===== config.mk =====
export PLATFORM = ihp-sg13g2
export DESIGN_NAME = discrete_range_sampler
export DESIGN_NICKNAME = d
export VERILOG_FILES = /design/src/rtl/discrete_sampler_pkg.sv /design/src/rtl/lfsr16.sv /design/src/rtl/discrete_range_sampler.sv
export SDC_FILE = /design/constraint.sdc
export NUM_CORES = 1
export LEC_CHECK = 0
export BUFFER_PORTS_ARGS = -buffer_cell sg13g2_buf_2
export CELL_PAD_IN_SITES_DETAIL_PLACEMENT = 0
export CELL_PAD_IN_SITES_GLOBAL_PLACEMENT = 1
export CORE_MARGIN = 20
export CORE_UTILIZATION = 55
export CTS_CLUSTER_SIZE = 4
export DETAILED_ROUTE_END_ITERATION = 8
export PLACE_DENSITY_LB_ADDON = 0.1
export REMOVE_ABC_BUFFERS = 1
export SETUP_SLACK_MARGIN = 0.5
export SLEW_MARGIN = 20
export SYNTH_ARGS = -nofsm -noshare
export SYNTH_HDL_FRONTEND = slang
export SYNTH_SLANG_ARGS = --single-unit

===== constraint.sdc =====
create_clock -name in_clock -period 2.9 [get_ports in_clock]
set_clock_uncertainty 0.05 [all_clocks]
set_input_delay 0.58 -clock in_clock [delete_from_list [all_inputs] [get_ports in_clock]]
set_output_delay 0.58 -clock in_clock [all_outputs]
set_load 0.02 [all_outputs]

===== src/rtl/discrete_sampler_pkg.sv =====
// Shared definitions for the discrete range sampler.
// Holds the controller state encoding, the LFSR feedback mask and zero-seed
// substitute, the single-step Galois LFSR function and the derived-width
// helpers used to size index and counter ports.
package discrete_sampler_pkg;

  typedef enum logic [1:0] {
    ST_IDLE   = 2'd0,
    ST_DRAW   = 2'd1,
    ST_LOOKUP = 2'd2,
    ST_DONE   = 2'd3
  } sampler_state_t;

  // x^16 + x^14 + x^13 + x^11 + 1, right-shifting Galois form
  localparam logic [15:0] LFSR_MASK      = 16'hB400;
  // An all-zero LFSR never leaves zero, so a zero seed is replaced
  localparam logic [15:0] LFSR_ZERO_SEED = 16'hACE1;

  // Index width for n entries, never narrower than one bit
  function automatic int idx_width(input int n);
    return (n > 1) ? $clog2(n) : 1;
  endfunction

  // Width able to hold the values 0..n inclusive
  function automatic int count_width(input int n);
    return (n > 0) ? $clog2(n + 1) : 1;
  endfunction

  function automatic logic [15:0] lfsr_step(input logic [15:0] s);
    return s[0] ? ((s >> 1) ^ LFSR_MASK) : (s >> 1);
  endfunction

endpackage


===== src/rtl/lfsr16.sv =====
// 16-bit Galois LFSR with synchronous seed load and step enable.
// Ports:
//   in_clock      clock, rising edge
//   in_load       load seed (zero seed replaced by the fixed substitute)
//   in_seed       seed value
//   in_enable     advance one step
//   out_candidate low CAND_W bits of the current state
module lfsr16
  import discrete_sampler_pkg::*;
#(
  parameter int CAND_W = 2
) (
  input  logic              in_clock,
  input  logic              in_load,
  input  logic [15:0]       in_seed,
  input  logic              in_enable,
  output logic [CAND_W-1:0] out_candidate
);

  logic [15:0] r_state;

  always_ff @(posedge in_clock) begin
    if (in_load) begin
      r_state <= (in_seed == 16'h0000) ? LFSR_ZERO_SEED : in_seed;
    end else if (in_enable) begin
      r_state <= lfsr_step(r_state);
    end
  end

  assign out_candidate = r_state[CAND_W-1:0];

endmodule


===== src/rtl/discrete_range_sampler.sv =====
// Discrete range sampler: on request, picks one populated range slot of the
// selected variable uniformly (rejection sampling on an LFSR, with a modulo
// fallback after MAX_TRIES rejections) and returns its start/end bounds.
// The range table and per-variable slot counts are programmed at run time.
// Ports:
//   in_clock / in_reset           clock, synchronous active-high reset
//   in_seed                       LFSR seed, loaded while in reset
//   in_cfg_write, in_cfg_variable, in_cfg_slot, in_cfg_start, in_cfg_end
//                                 write one range slot (IDLE only)
//   in_cfg_size_write, in_cfg_size
//                                 write slot count of in_cfg_variable (IDLE only)
//   in_request, in_variable_index start a draw for a variable
//   out_ready                     block idle, request will be accepted
//   out_valid                     one-cycle result strobe
//   out_start/out_end/out_equal/out_slot
//                                 chosen range, held until the next result
//   out_fallback / out_error      result from modulo fallback / empty variable
module discrete_range_sampler
  import discrete_sampler_pkg::*;
#(
  parameter  int NUM_VARIABLES = 4,
  parameter  int MAX_VALUES    = 4,
  parameter  int VALUE_WIDTH   = 8,
  parameter  int MAX_TRIES     = 8,
  localparam int VAR_IDX_W     = idx_width(NUM_VARIABLES),
  localparam int VAL_IDX_W     = idx_width(MAX_VALUES)
) (
  input  logic                   in_clock,
  input  logic                   in_reset,
  input  logic [15:0]            in_seed,
  input  logic                   in_cfg_write,
  input  logic [VAR_IDX_W-1:0]   in_cfg_variable,
  input  logic [VAL_IDX_W-1:0]   in_cfg_slot,
  input  logic [VALUE_WIDTH-1:0] in_cfg_start,
  input  logic [VALUE_WIDTH-1:0] in_cfg_end,
  input  logic                   in_cfg_size_write,
  input  logic [VAL_IDX_W:0]     in_cfg_size,
  input  logic                   in_request,
  input  logic [VAR_IDX_W-1:0]   in_variable_index,
  output logic                   out_ready,
  output logic                   out_valid,
  output logic [VALUE_WIDTH-1:0] out_start,
  output logic [VALUE_WIDTH-1:0] out_end,
  output logic                   out_equal,
  output logic [VAL_IDX_W-1:0]   out_slot,
  output logic                   out_fallback,
  output logic                   out_error
);

  localparam int TRY_W  = count_width(MAX_TRIES);
  localparam int SIZE_W = VAL_IDX_W + 1;

  sampler_state_t r_state;
  sampler_state_t w_next_state;

  // Draw context
  logic [VAR_IDX_W-1:0]   r_var;
  logic [TRY_W-1:0]       r_try;
  logic [VAL_IDX_W-1:0]   r_slot;
  logic                   r_fallback_pend;
  logic                   r_error_pend;

  // Range table and populated-slot counts
  logic [VALUE_WIDTH-1:0] r_tbl_start [NUM_VARIABLES][MAX_VALUES];
  logic [VALUE_WIDTH-1:0] r_tbl_end   [NUM_VARIABLES][MAX_VALUES];
  logic [SIZE_W-1:0]      r_size      [NUM_VARIABLES];

  // Result registers
  logic                   r_out_valid;
  logic [VALUE_WIDTH-1:0] r_out_start;
  logic [VALUE_WIDTH-1:0] r_out_end;
  logic                   r_out_equal;
  logic [VAL_IDX_W-1:0]   r_out_slot;
  logic                   r_out_fallback;
  logic                   r_out_error;

  logic [VAL_IDX_W-1:0]   w_cand;
  logic                   w_lfsr_en;
  logic                   w_idle;
  logic                   w_var_ok;
  logic                   w_cfg_var_ok;
  logic                   w_cfg_slot_ok;
  logic [SIZE_W-1:0]      w_size;
  logic [SIZE_W-1:0]      w_cfg_size_sat;
  logic                   w_cand_ok;
  logic                   w_last_try;
  logic [VAL_IDX_W-1:0]   w_fold;

  lfsr16 #(
    .CAND_W (VAL_IDX_W)
  ) u_lfsr (
    .in_clock      (in_clock),
    .in_load       (in_reset),
    .in_seed       (in_seed),
    .in_enable     (w_lfsr_en),
    .out_candidate (w_cand)
  );

  // Guard indices in case the variable/slot counts are not powers of two
  assign w_var_ok      = (int'(r_var) < NUM_VARIABLES);
  assign w_cfg_var_ok  = (int'(in_cfg_variable) < NUM_VARIABLES);
  assign w_cfg_slot_ok = (int'(in_cfg_slot) < MAX_VALUES);

  assign w_size         = w_var_ok ? r_size[r_var] : '0;
  assign w_cfg_size_sat = (in_cfg_size > SIZE_W'(MAX_VALUES)) ? SIZE_W'(MAX_VALUES)
                                                              : in_cfg_size;

  assign w_cand_ok  = ({1'b0, w_cand} < w_size);
  // This rejection is the one that brings the try count up to MAX_TRIES
  assign w_last_try = (r_try == TRY_W'(MAX_TRIES - 1));
  // Fallback slot; only consumed when the size is non-zero
  assign w_fold     = (w_size == '0) ? '0 : VAL_IDX_W'({1'b0, w_cand} % w_size);

  // State register
  always_ff @(posedge in_clock) begin
    if (in_reset) begin
      r_state <= ST_IDLE;
    end else begin
      r_state <= w_next_state;
    end
  end

  // Next-state logic
  always_comb begin
    w_next_state = r_state;
    unique case (r_state)
      ST_IDLE: begin
        if (in_request) begin
          w_next_state = ST_DRAW;
        end
      end
      ST_DRAW: begin
        if (w_size == '0) begin
          w_next_state = ST_DONE;
        end else if (w_cand_ok || w_last_try) begin
          w_next_state = ST_LOOKUP;
        end
      end
      ST_LOOKUP: w_next_state = ST_DONE;
      ST_DONE:   w_next_state = ST_IDLE;
      default:   w_next_state = ST_IDLE;
    endcase
  end

  // State-decoded outputs
  always_comb begin
    w_idle    = (r_state == ST_IDLE);
    w_lfsr_en = (r_state == ST_DRAW);
  end

  // Table, draw context and result registers
  always_ff @(posedge in_clock) begin
    if (in_reset) begin
      r_var           <= '0;
      r_try           <= '0;
      r_slot          <= '0;
      r_fallback_pend <= 1'b0;
      r_error_pend    <= 1'b0;
      r_out_valid     <= 1'b0;
      r_out_start     <= '0;
      r_out_end       <= '0;
      r_out_equal     <= 1'b0;
      r_out_slot      <= '0;
      r_out_fallback  <= 1'b0;
      r_out_error     <= 1'b0;
      for (int v = 0; v < NUM_VARIABLES; v++) begin
        r_size[v] <= '0;
        for (int s = 0; s < MAX_VALUES; s++) begin
          r_tbl_start[v][s] <= '0;
          r_tbl_end[v][s]   <= '0;
        end
      end
    end else begin
      r_out_valid <= 1'b0;

      if (w_idle) begin
        if (in_cfg_write && w_cfg_var_ok && w_cfg_slot_ok) begin
          r_tbl_start[in_cfg_variable][in_cfg_slot] <= in_cfg_start;
          r_tbl_end[in_cfg_variable][in_cfg_slot]   <= in_cfg_end;
        end
        if (in_cfg_size_write && w_cfg_var_ok) begin
          r_size[in_cfg_variable] <= w_cfg_size_sat;
        end
        if (in_request) begin
          r_var           <= in_variable_index;
          r_try           <= '0;
          r_fallback_pend <= 1'b0;
          r_error_pend    <= 1'b0;
        end
      end

      if (r_state == ST_DRAW) begin
        if (w_size == '0) begin
          r_error_pend <= 1'b1;
          r_slot       <= '0;
          r_out_start  <= '0;
          r_out_end    <= '0;
          r_out_equal  <= 1'b1;
          r_out_slot   <= '0;
        end else if (w_cand_ok) begin
          r_slot <= w_cand;
        end else if (w_last_try) begin
          r_slot          <= w_fold;
          r_fallback_pend <= 1'b1;
        end else begin
          r_try <= r_try + 1'b1;
        end
      end

      if ((r_state == ST_LOOKUP) && w_var_ok) begin
        r_out_start <= r_tbl_start[r_var][r_slot];
        r_out_end   <= r_tbl_end[r_var][r_slot];
        r_out_equal <= (r_tbl_start[r_var][r_slot] == r_tbl_end[r_var][r_slot]);
        r_out_slot  <= r_slot;
      end

      // Flags are published together with the strobe so they stay aligned
      if (r_state == ST_DONE) begin
        r_out_valid    <= 1'b1;
        r_out_fallback <= r_fallback_pend;
        r_out_error    <= r_error_pend;
      end
    end
  end

  assign out_ready    = w_idle;
  assign out_valid    = r_out_valid;
  assign out_start    = r_out_start;
  assign out_end      = r_out_end;
  assign out_equal    = r_out_equal;
  assign out_slot     = r_out_slot;
  assign out_fallback = r_out_fallback;
  assign out_error    = r_out_error;

endmodule


==> results of run 1 <==
==> sequential cells by signal, indices dropped and copies added (netlist names), named ones only <==
name / cells
out_slot: 2
r_size: 12
r_slot: 2
r_tbl_end: 128
out_end: 8
u_lfsr.r_state: 16
r_state: 2
out_fallback: 1
out_error: 1
r_var: 2
out_valid: 1
r_fallback_pend: 1
r_try: 4
r_error_pend: 1
out_equal: 1
out_start: 8
r_tbl_start: 128
==> cell type report <==
type	instances	area share, %
Clock buffer	97	12.1
Inverter	13	0.195
Multi-Input combinational cell	1030	32.5
Sequential cell	320	43.2
Tie cell	320	6.39
Timing Repair Buffer	259	5.68
==> placed cells by master (no fill, tap or decap) <==
cell,synthesis,routed
a21oi_1,24,24
a22oi_1,59,59
and2_1,24,24
and3_1,2,2
buf_1,82,172
buf_16,1,96
buf_2,51,82
buf_4,16,5
buf_8,7,1
dfrbpq_1,320,319
dfrbpq_2,0,1
inv_1,13,13
mux2_1,110,110
mux4_1,67,67
nand2_1,366,366
nand2b_1,14,14
nand3_1,12,12
nand3b_1,2,2
nand4_1,3,3
nor2_1,27,27
nor2_2,10,10
nor2b_1,107,107
nor3_1,3,3
nor3_2,2,2
nor4_1,6,6
o21ai_1,178,178
or3_1,2,2
or4_1,1,1
tiehi,1,320
xnor2_1,3,3
xor2_1,8,8
==> cells by family (layout without fill, tap and decap cells) <==
logic type	after synthesis	count (layout)	synth area share [%]
simple gates	581	581	15.9
flops	320	320	53.9
compound gates	261	261	8.51
mux	177	177	15.6
buf+inv	170	369	5.41
xor+xnor	11	11	0.549
other cells	1	320	0.0250
==> layer usage <==
layer	routed length [um]	part of all wire (%)	GRT usage (%)	vias to the layer above
Metal1	-	-	-	6242
Metal3	26900	45	17.3	182
Metal2	31500	53	26.7	5573
Metal5	11	0.018	0	-
Metal4	1490	2.5	0.0711	4
==> worst max-delay path, stage by stage, from the launching register on <==
cell and delay [ns]:
dfrbpq_1 0.31, buf_2 0.24, buf_4 0.21, buf_2 0.17
mux4_1 0.25, a22oi_1 0.09, nand2_1 0.13, xor2_1 0.14
nor4_1 0.21, a21oi_1 0.12, nor3_1 0.10
==> report_power, final <==
| group | total [mW] | internal [mW] | switching, mW |
|---|---|---|---|
| logic | 0.537 | 0.216 | 0.321 |
| registers | 6.14 | 6.09 | 0.0412 |
| clock network | 6.56 | 4.81 | 1.75 |
==> stage by stage <==
stage          cell area, um^2  power, mW  setup WS [ns]
2_1_floorplan            29900       6.51         -0.874
3_3_place_gp             31900       6.69          0.686
3_5_place_dp             31900       6.70          0.574
4_1_cts                  36300       13.3          0.535
5_1_grt                  36300       13.5          0.536
6_report                 36300       13.2          0.722
==> final timing paths <==
check / endpoint / slack [ns] / cells after the start
worst min register to register: r_tbl_start[1][13] / 0.25 / 2
worst max-delay path: out_equal / 0.72 / 10
worst max register to register: out_equal / 0.72 / 10
worst min-delay path: r_tbl_start[1][13] / 0.25 / 2
==> repair_timing <==
action / CTS / global route
setup buffers: 0 / 0
gates resized for setup: 0 / 3
setup endpoints to repair: 0 / 1
hold endpoints to repair: 0 / 0
==> flow_metrics.tcl, run 1 <==
set metrics [dict create \
    multi_input_area_um2 11800 \
    portBuffers 68 \
    n_fill_cell 2327 \
    dieArea_um2 72900 \
    path_max_fanout 8 \
    clockRootBuffer "buf_8" \
    path_clk_slew_ns 0.02 \
    fmax_mhz 459 \
    antenna_found_initial 0 \
    yosys.area.top_type "dfrbpq_1" \
    dp_hpwl_um 44500 \
    required_ns 3.10 \
    postCtsHoldBufs 0 \
    grt_max_degree 17 \
    antenna_left 0 \
    synthMostInstantiatedCell "nand2_1" \
    synth_commonest_cells "nand2_1, dfrbpq_1, o21ai_1" \
    min_path_type "register to register" \
    tapCellCount 0 \
    ys_top_cells_by_area "dfrbpq_1, nand2_1, mux4_1, mux2_1, o21ai_1" \
    firstDrtPassIters 6 \
    post-route-util_pct 69.8 \
    failed_checks "max-fanout violations" \
    worst_pin_slew_ns 0.545 \
    diodes 0 \
    numCtsBuffers 97 \
    first_iter_violations 621 \
    synth-seq-cells 320 \
    grt_pass1_wl_um 91000 \
    timing.hold.ws_ns 0.247 \
    initial_core_util_pct 55.9 \
    nNetsFinal 2087 \
    cts_tree "built" \
    seq_area_frac_synth_pct 53.9 \
    dieHeight_um 270 \
    slew_violations 0 \
    avgRoutedWirePerCell_um 29.3 \
    yosysWarningCount 1 \
    hold_violations 0 \
    crit_start "r_slot[0]" \
    worstPathArrival_ns 2.38 \
    fanout_violations 1 \
    power_density_nw_per_um2 364 \
    clk_latency_ns 0.39 \
    drive_gt1_share_pct 9.66 \
    grt.total_usage_pct 10.8 \
    layout.area.seq_um2 15700 \
    tns_ns 0 \
    core_um2 52000 \
    period_minus_slack_ns 2.18 \
    placed_cells 1942 \
    status "finished, violations left" \
    critical_path_class "register to register" \
    row_count 60 \
    r2r-start "r_slot[0]" \
    crit_path_end_kind "register" \
    htreeDepth 4 \
    grt_pass1_vias 12410 \
    hp-start "r_tbl_start[1][13]" \
    p_leak_nw 1240 \
    fin_cells 2039 \
    synth_top_flop_cell "dfrbpq_1" \
    ir_drop_v 0.00870 \
    max_cap_violations 0 \
    gp_congestion 0.477 \
    dr_total_vias 12001 \
    clock_path_buffers 3 \
    wirelength_um 59800 \
    netlist.area_leader.share_pct 53.9 \
    grt_overflow 0 \
    clock_sinks 320 \
    rsz0062_at_grt "false" \
    synth_area_um2 29100 \
    drc_errors 0 \
    io_pins 69 \
    start_kind "register" \
    maxSlewHeadroom_pct 78.3 \
    vias_per_cell 5.89 \
    setup_viol 0 \
    yosysUniqueCellTypes 30 \
    synth_area_per_cell_um2 19.1 \
    fin_crit_sh_pct 75.1 \
    syn_to_final_growth_pct 25.0 \
    postSynthCellCount 1521 \
    fp.dieW_um 270 \
]
Power figures use the tool's default switching activity.
==> run 2, diff against run 1 <==
Settings changed: ABC_AREA set to 1, CORE_UTILIZATION 55 to 49.
Clock period 2.9 ns to 2.2 ns, I/O delays scaled along.
==> run 2 against run 1 <==
Against the previous run:
- the flow still finishes with violations (max-fanout violations)
- sequential power grew 35%
- fmax grew 34%
- global-route usage grew 0.24 points
- highest routed layer unchanged
==> flow_metrics.tcl, run 2 <==
set metrics [dict create \
    status "finished, violations left" \
    failed_checks "max-fanout violations" \
    synth_commonest_cells "nand2_1, dfrbpq_1, o21ai_1" \
    fp.dieW_um 287 \
    hold_violations 0 \
    avgRoutedWirePerCell_um 27.4 \
    synth_comb_area_leader "simple AND/OR/NAND/NOR gates" \
    first_iter_violations 678 \
    worstPathArrival_ns 1.85 \
    timing.hold.ws_ns 0.159 \
    io_pins 69 \
    grt.total_usage_pct 11.0 \
    yosysUniqueCellTypes 32 \
    dr_total_vias 14505 \
    placed_cells 2410 \
    synth_xor_area_share_pct 0.194 \
    synthMuxAreaShare_pct 0 \
    diodes 0 \
    top_regs "r_tbl_end (128), r_tbl_start (128), u_lfsr.r_state (16)" \
    dp_hpwl_um 52400 \
    synth_top_flop_cell "dfrbpq_1" \
    path_max_fanout 7 \
    row_count 64 \
    vias_per_cell 5.74 \
    antenna_found_initial 0 \
    numCtsBuffers 97 \
    gp_congestion 0.477 \
    synth_area_um2 30000 \
    grt_max_degree 17 \
    switching_share_pct 20.7 \
    maxSlewHeadroom_pct 86.2 \
    drive_gt1_share_pct 12.7 \
    rsz0062_at_grt "true" \
    post-route-util_pct 63.1 \
    netlist.area_leader.share_pct 52.3 \
    clk_latency_ns 0.40 \
    wirelength_um 69300 \
    required_ns 2.42 \
    final_common_cell "nand2_1" \
    fin_cells 2529 \
    yosysWarningCount 1 \
    power_density_nw_per_um2 518 \
    syn_to_final_growth_pct 25.8 \
    antenna_left 0 \
    dieArea_um2 82600 \
    clock_power_share_pct 44.6 \
    start_kind "register" \
    fanout_violations 1 \
    synth_compound_area_share_pct 13.5 \
    tapCellCount 0 \
    setup_viol 0 \
    dieHeight_um 287 \
    fmax_mhz 616 \
    n_fill_cell 3137 \
    clock_path_buffers 3 \
    seq_area_frac_synth_pct 52.3 \
    synthMostInstantiatedCell "nand2_1" \
    p_leak_nw 1610 \
    clock_sinks 320 \
    firstDrtPassIters 6 \
    postSynthCellCount 1932 \
    min_path_type "input port to register" \
    final_cell_mix "nand2_1, o21ai_1, tiehi, dfrbpq_1, buf_1" \
    nNetsFinal 2577 \
    synth-seq-cells 320 \
    grt_overflow 0 \
    critical_path_class "register to register" \
    crit_path_end_kind "register" \
    pwr-share-comb_pct 13.0 \
    initial_core_util_pct 50.1 \
    ir_drop_v 0.00865 \
    core_um2 59800 \
    grt_pass1_vias 14766 \
    ys_top_cells_by_area "dfrbpq_1, nand2_1, o21ai_1, nand3_1, nand2b_1" \
    slew_violations 0 \
    fin_crit_sh_pct 73.8 \
    yosys.area.top_type "dfrbpq_1" \
    intPower_mw 15.5 \
    path_clk_slew_ns 0.02 \
    sequentialPowerShare_pct 42.4 \
    clockRootBuffer "buf_8" \
    portBuffers 68 \
    htreeDepth 4 \
    max_cap_violations 0 \
    p_switching_mw 4.04 \
    cts_tree "built" \
    grt_pass1_wl_um 105000 \
    drc_errors 0 \
    yosys.area_share.simple_pct 25.8 \
    worst_pin_slew_ns 0.347 \
    period_minus_slack_ns 1.62 \
    synth_area_per_cell_um2 15.5 \
]
## run 2: changes by cell type in the layout (fill, tap and decap cells not counted), sizes merged, moves of 67 or more
cell,delta
nand2,+176
o21ai,+142
nand3,+129
mux2,-110
inv,+103
nor2b,-82
mux4,-67
## run 2: metal layers
layer	wire length, um	vias to the layer above	track usage, %
Metal5	5	-	0
Metal4	1930	4	0.267
Metal3	31300	283	17.9
Metal2	36100	6755	26.8
Metal1	-	7463	-
## run 2: what timing repair did
action | in CTS | in global routing
hold endpoints to repair | 0 | 0
gates resized for setup | 45 | 30
setup buffers | 12 | 10
pin swaps | 11 | 8
hold buffers | 0 | 0
cloned | 0 | 0
endpoints found under the setup margin | 29 | 156
## run 2: worst paths after layout
path	startpoint	to	slack, ns	cells after the start
worst max-delay path	register	out_equal	0.58	15
worst min-delay path	in_reset	out_valid	0.16	2
worst max register to register	register	out_equal	0.58	15
worst min register to register	out_fallback	out_fallback	0.23	2
## run 2: cell families after synthesis
logic type                after synthesis
AOI/OAI and AO/OA                     425
xor gates and xnor gates                4
buffers and inverters                 241
DFF                                   320
other                                   1
and+or+nand+nor                       941
## run 2: metrics by stage
stage	setup slack [ns]	power (mW)	area (um^2)	setup TNS, ns
after floorplan	-0.908	9.80	30500	-14.68
after global placement	0.0986	10.6	32800	0
after detailed placement	0.0836	10.6	32800	0
final	0.575	19.5	37700	0
after global routing	0.417	20.1	37700	0
after CTS	0.505	19.5	37600	0
## run 2: power groups by stage
stage          registers (mW)  clock network, mW  logic (mW)
6_report                 8.28               8.71        2.54
5_1_grt                  8.29               9.00        2.81
4_1_cts                  8.28               8.74        2.47
3_5_place_dp             8.35                  0        2.28
3_3_place_gp             8.34                  0        2.27
2_1_floorplan            8.46                  0        1.33
## run 2: worst max-delay path, stage by stage (launching register included)
cell	delay, ns
dfrbpq_2	0.19
buf_16	0.09
buf_8	0.08
buf_4	0.09
buf_2	0.10
nor2_1	0.06
nand3b_1	0.08
nand3_1	0.19
nor2b_1	0.13
nor2_1	0.06
nand2_1	0.06
nand2_1	0.05
nand2_2	0.08
nor2_2	0.07
nand2_2	0.06
a21oi_2	0.05
## run 2: final cells by class
cell class	instances	area [um^2]	area share [%]
clock buffers	97	4380	11.6
inverters	116	664	1.76
multi-input cells	1370	11900	31.4
flip-flops and latches	320	15700	41.6
tie cells	320	2320	6.16
repair buffers	306	2830	7.49
==> run 3, diff against run 2 <==
Clock period 2.2 ns to 1.64 ns, I/O delays scaled along.
==> run 3 against run 2 <==
Against the previous run:
- the run still ends with max-fanout violations unresolved
- final cell count up 4.9%
- critical path depth decreased by 1
- combinational power is 74% higher
- register-to-register slack got worse by 0.47 ns
- routed wire length grew 6.4%
- sequential power increased by 34%
- critical path type unchanged
- critical endpoint is now out_slot[1]
- highest routed layer unchanged
==> flow_metrics.tcl, run 3 (synthesis gave the netlist of run 2 again) <==
set metrics [dict create \
    syn_to_final_growth_pct 40.1 \
    drive_gt1_share_pct 28.1 \
    p_switching_mw 5.74 \
    min_path_cells 3 \
    max_cap_violations 0 \
    min_path_type "input port to register" \
    postCtsHoldBufs 0 \
    reg2regPathDepth 14 \
    fanout_violations 1 \
    initial_core_util_pct 50.1 \
    worstPathArrival_ns 1.76 \
    rsz0062_at_grt "true" \
    wirelength_um 73700 \
    start_kind "register" \
    power_density_nw_per_um2 649 \
    numCtsBuffers 97 \
    path_max_fanout 8 \
    grt_overflow 0 \
    n_fill_cell 2771 \
    grt.total_usage_pct 11.5 \
    layout.area.seq_um2 15700 \
    maxSlewHeadroom_pct 86.8 \
    timing.hold.ws_ns 0.0760 \
    clockRootBuffer "buf_8" \
    portBuffers 68 \
    drc_errors 0 \
    worst_pin_slew_ns 0.331 \
    hold_violations 0 \
    io_pins 69 \
    r2r_setup_slack_ns 0.10 \
    diodes 0 \
    fp.dieW_um 287 \
    dp_hpwl_um 53100 \
    multi_input_area_um2 12900 \
    r2r-end "out_slot[1]" \
    final_cell_mix "o21ai_1, tiehi, dfrbpq_1, nand2_2, nand2_1" \
    slew_violations 0 \
    grt_pass1_vias 15266 \
    failed_checks "max-fanout violations" \
    htreeDepth 4 \
    dpl_cell_area_um2 34000 \
    ir_drop_v 0.0191 \
    crit_path_end_kind "register" \
    gp_congestion 0.487 \
    hp-start "in_cfg_size[2]" \
    path_clk_slew_ns 0.02 \
    p_leak_nw 1460 \
    nNetsFinal 2702 \
    setup_viol 0 \
    first_iter_violations 817 \
    switching_share_pct 21.1 \
    grt_max_degree 17 \
    required_ns 1.87 \
    core_um2 59800 \
    pwr-share-comb_pct 16.2 \
    status "finished, violations left" \
    antenna_left 0 \
    dr_total_vias 15139 \
    fin_area_um2 42000 \
    firstDrtPassIters 5 \
    clock_sinks 320 \
    cts_tree "built" \
    clk_latency_ns 0.40 \
    fmax_mhz 651 \
    avgRoutedWirePerCell_um 27.8 \
    clock_path_buffers 3 \
    antenna_found_initial 0 \
    critical_path_class "register to register" \
    vias_per_cell 5.70 \
    sequentialPowerShare_pct 40.9 \
    tapCellCount 0 \
    fin_crit_sh_pct 93.7 \
    tns_ns 0 \
    intPower_mw 21.5 \
    worstHoldEndpoint "r_size[2][2]" \
    grt_pass1_wl_um 109000 \
    dieHeight_um 287 \
    top_regs "r_tbl_end (128), r_tbl_start (128), u_lfsr.r_state (16)" \
    period_minus_slack_ns 1.54 \
    row_count 64 \
    dieArea_um2 82600 \
    clock_power_share_pct 42.9 \
]
==> run 3: final cells by class <==
type                    count  area share (%)
flip-flops and latches    320            37.4
multi-input cells        1370            30.7
repair buffers            431            14.3
clock buffers              97            10.4
tie cells                 320            5.53
inverters                 116            1.64
==> run 3: worst max path at each step <==
stage,from,to,slack (ns),cells past startpoint
detailed placement,in_reset,r_tbl_start[1][3],-0.08,9
global placement,in_reset,r_tbl_start[1][0],-0.05,9
floorplan,r_slot[0],out_equal,-1.47,12
global route,register,out_slot[1],0.01,14
finish,register,out_slot[1],0.10,14
CTS,register,out_equal,0.14,16
==> run 3: repair_timing <==
item                                   in CTS  in global routing
pin swaps                                  58                 20
endpoints found under the hold margin       0                  0
setup buffers                              60                 30
setup endpoints to repair                 299                319
resized for setup                         417                110
==> run 3: metrics by stage <==
step                total power [mW]  cells  setup WS (ns)  utilization, %
global route                    28.0   2654         0.0147            70.2
floorplan                       13.1   2126          -1.47               -
CTS                             26.9   2624          0.143            68.5
detailed placement              14.7   2467        -0.0818            56.9
finish                          27.2   2654          0.104            70.2
global placement                14.6   2467        -0.0532            56.9
==> run 3: power by group through the flow <==
stage	Combinational, mW	Clock (mW)	Sequential, mW
finish	4.42	11.7	11.1
global route	4.77	12.1	11.1
CTS	4.12	11.7	11.1
detailed placement	3.50	0	11.2
global placement	3.47	0	11.2
floorplan	1.79	0	11.4
==> run 3: critical path, cell delays in order, from the launching register on <==
cell      delay (ns)
dfrbpq_1        0.17
buf_8           0.10
buf_16          0.08
buf_16          0.07
buf_16          0.07
a21oi_2         0.06
o21ai_1         0.07
nand2_2         0.06
nand3_1         0.16
nand2b_1        0.16
nand2_2         0.08
inv_4           0.06
buf_8           0.08
a22oi_1         0.08
nor2_1          0.04
==> run 3: layer usage <==
metal   part of all wire [%]  routed length [um]  track usage [%]  vias up
Metal3                    42               31100             17.8      358
Metal1                     -                   -                -     7722
Metal2                    54               40000             28.9     7057
Metal5                 0.038                  28                0        -
Metal4                   3.5                2560            0.429        2
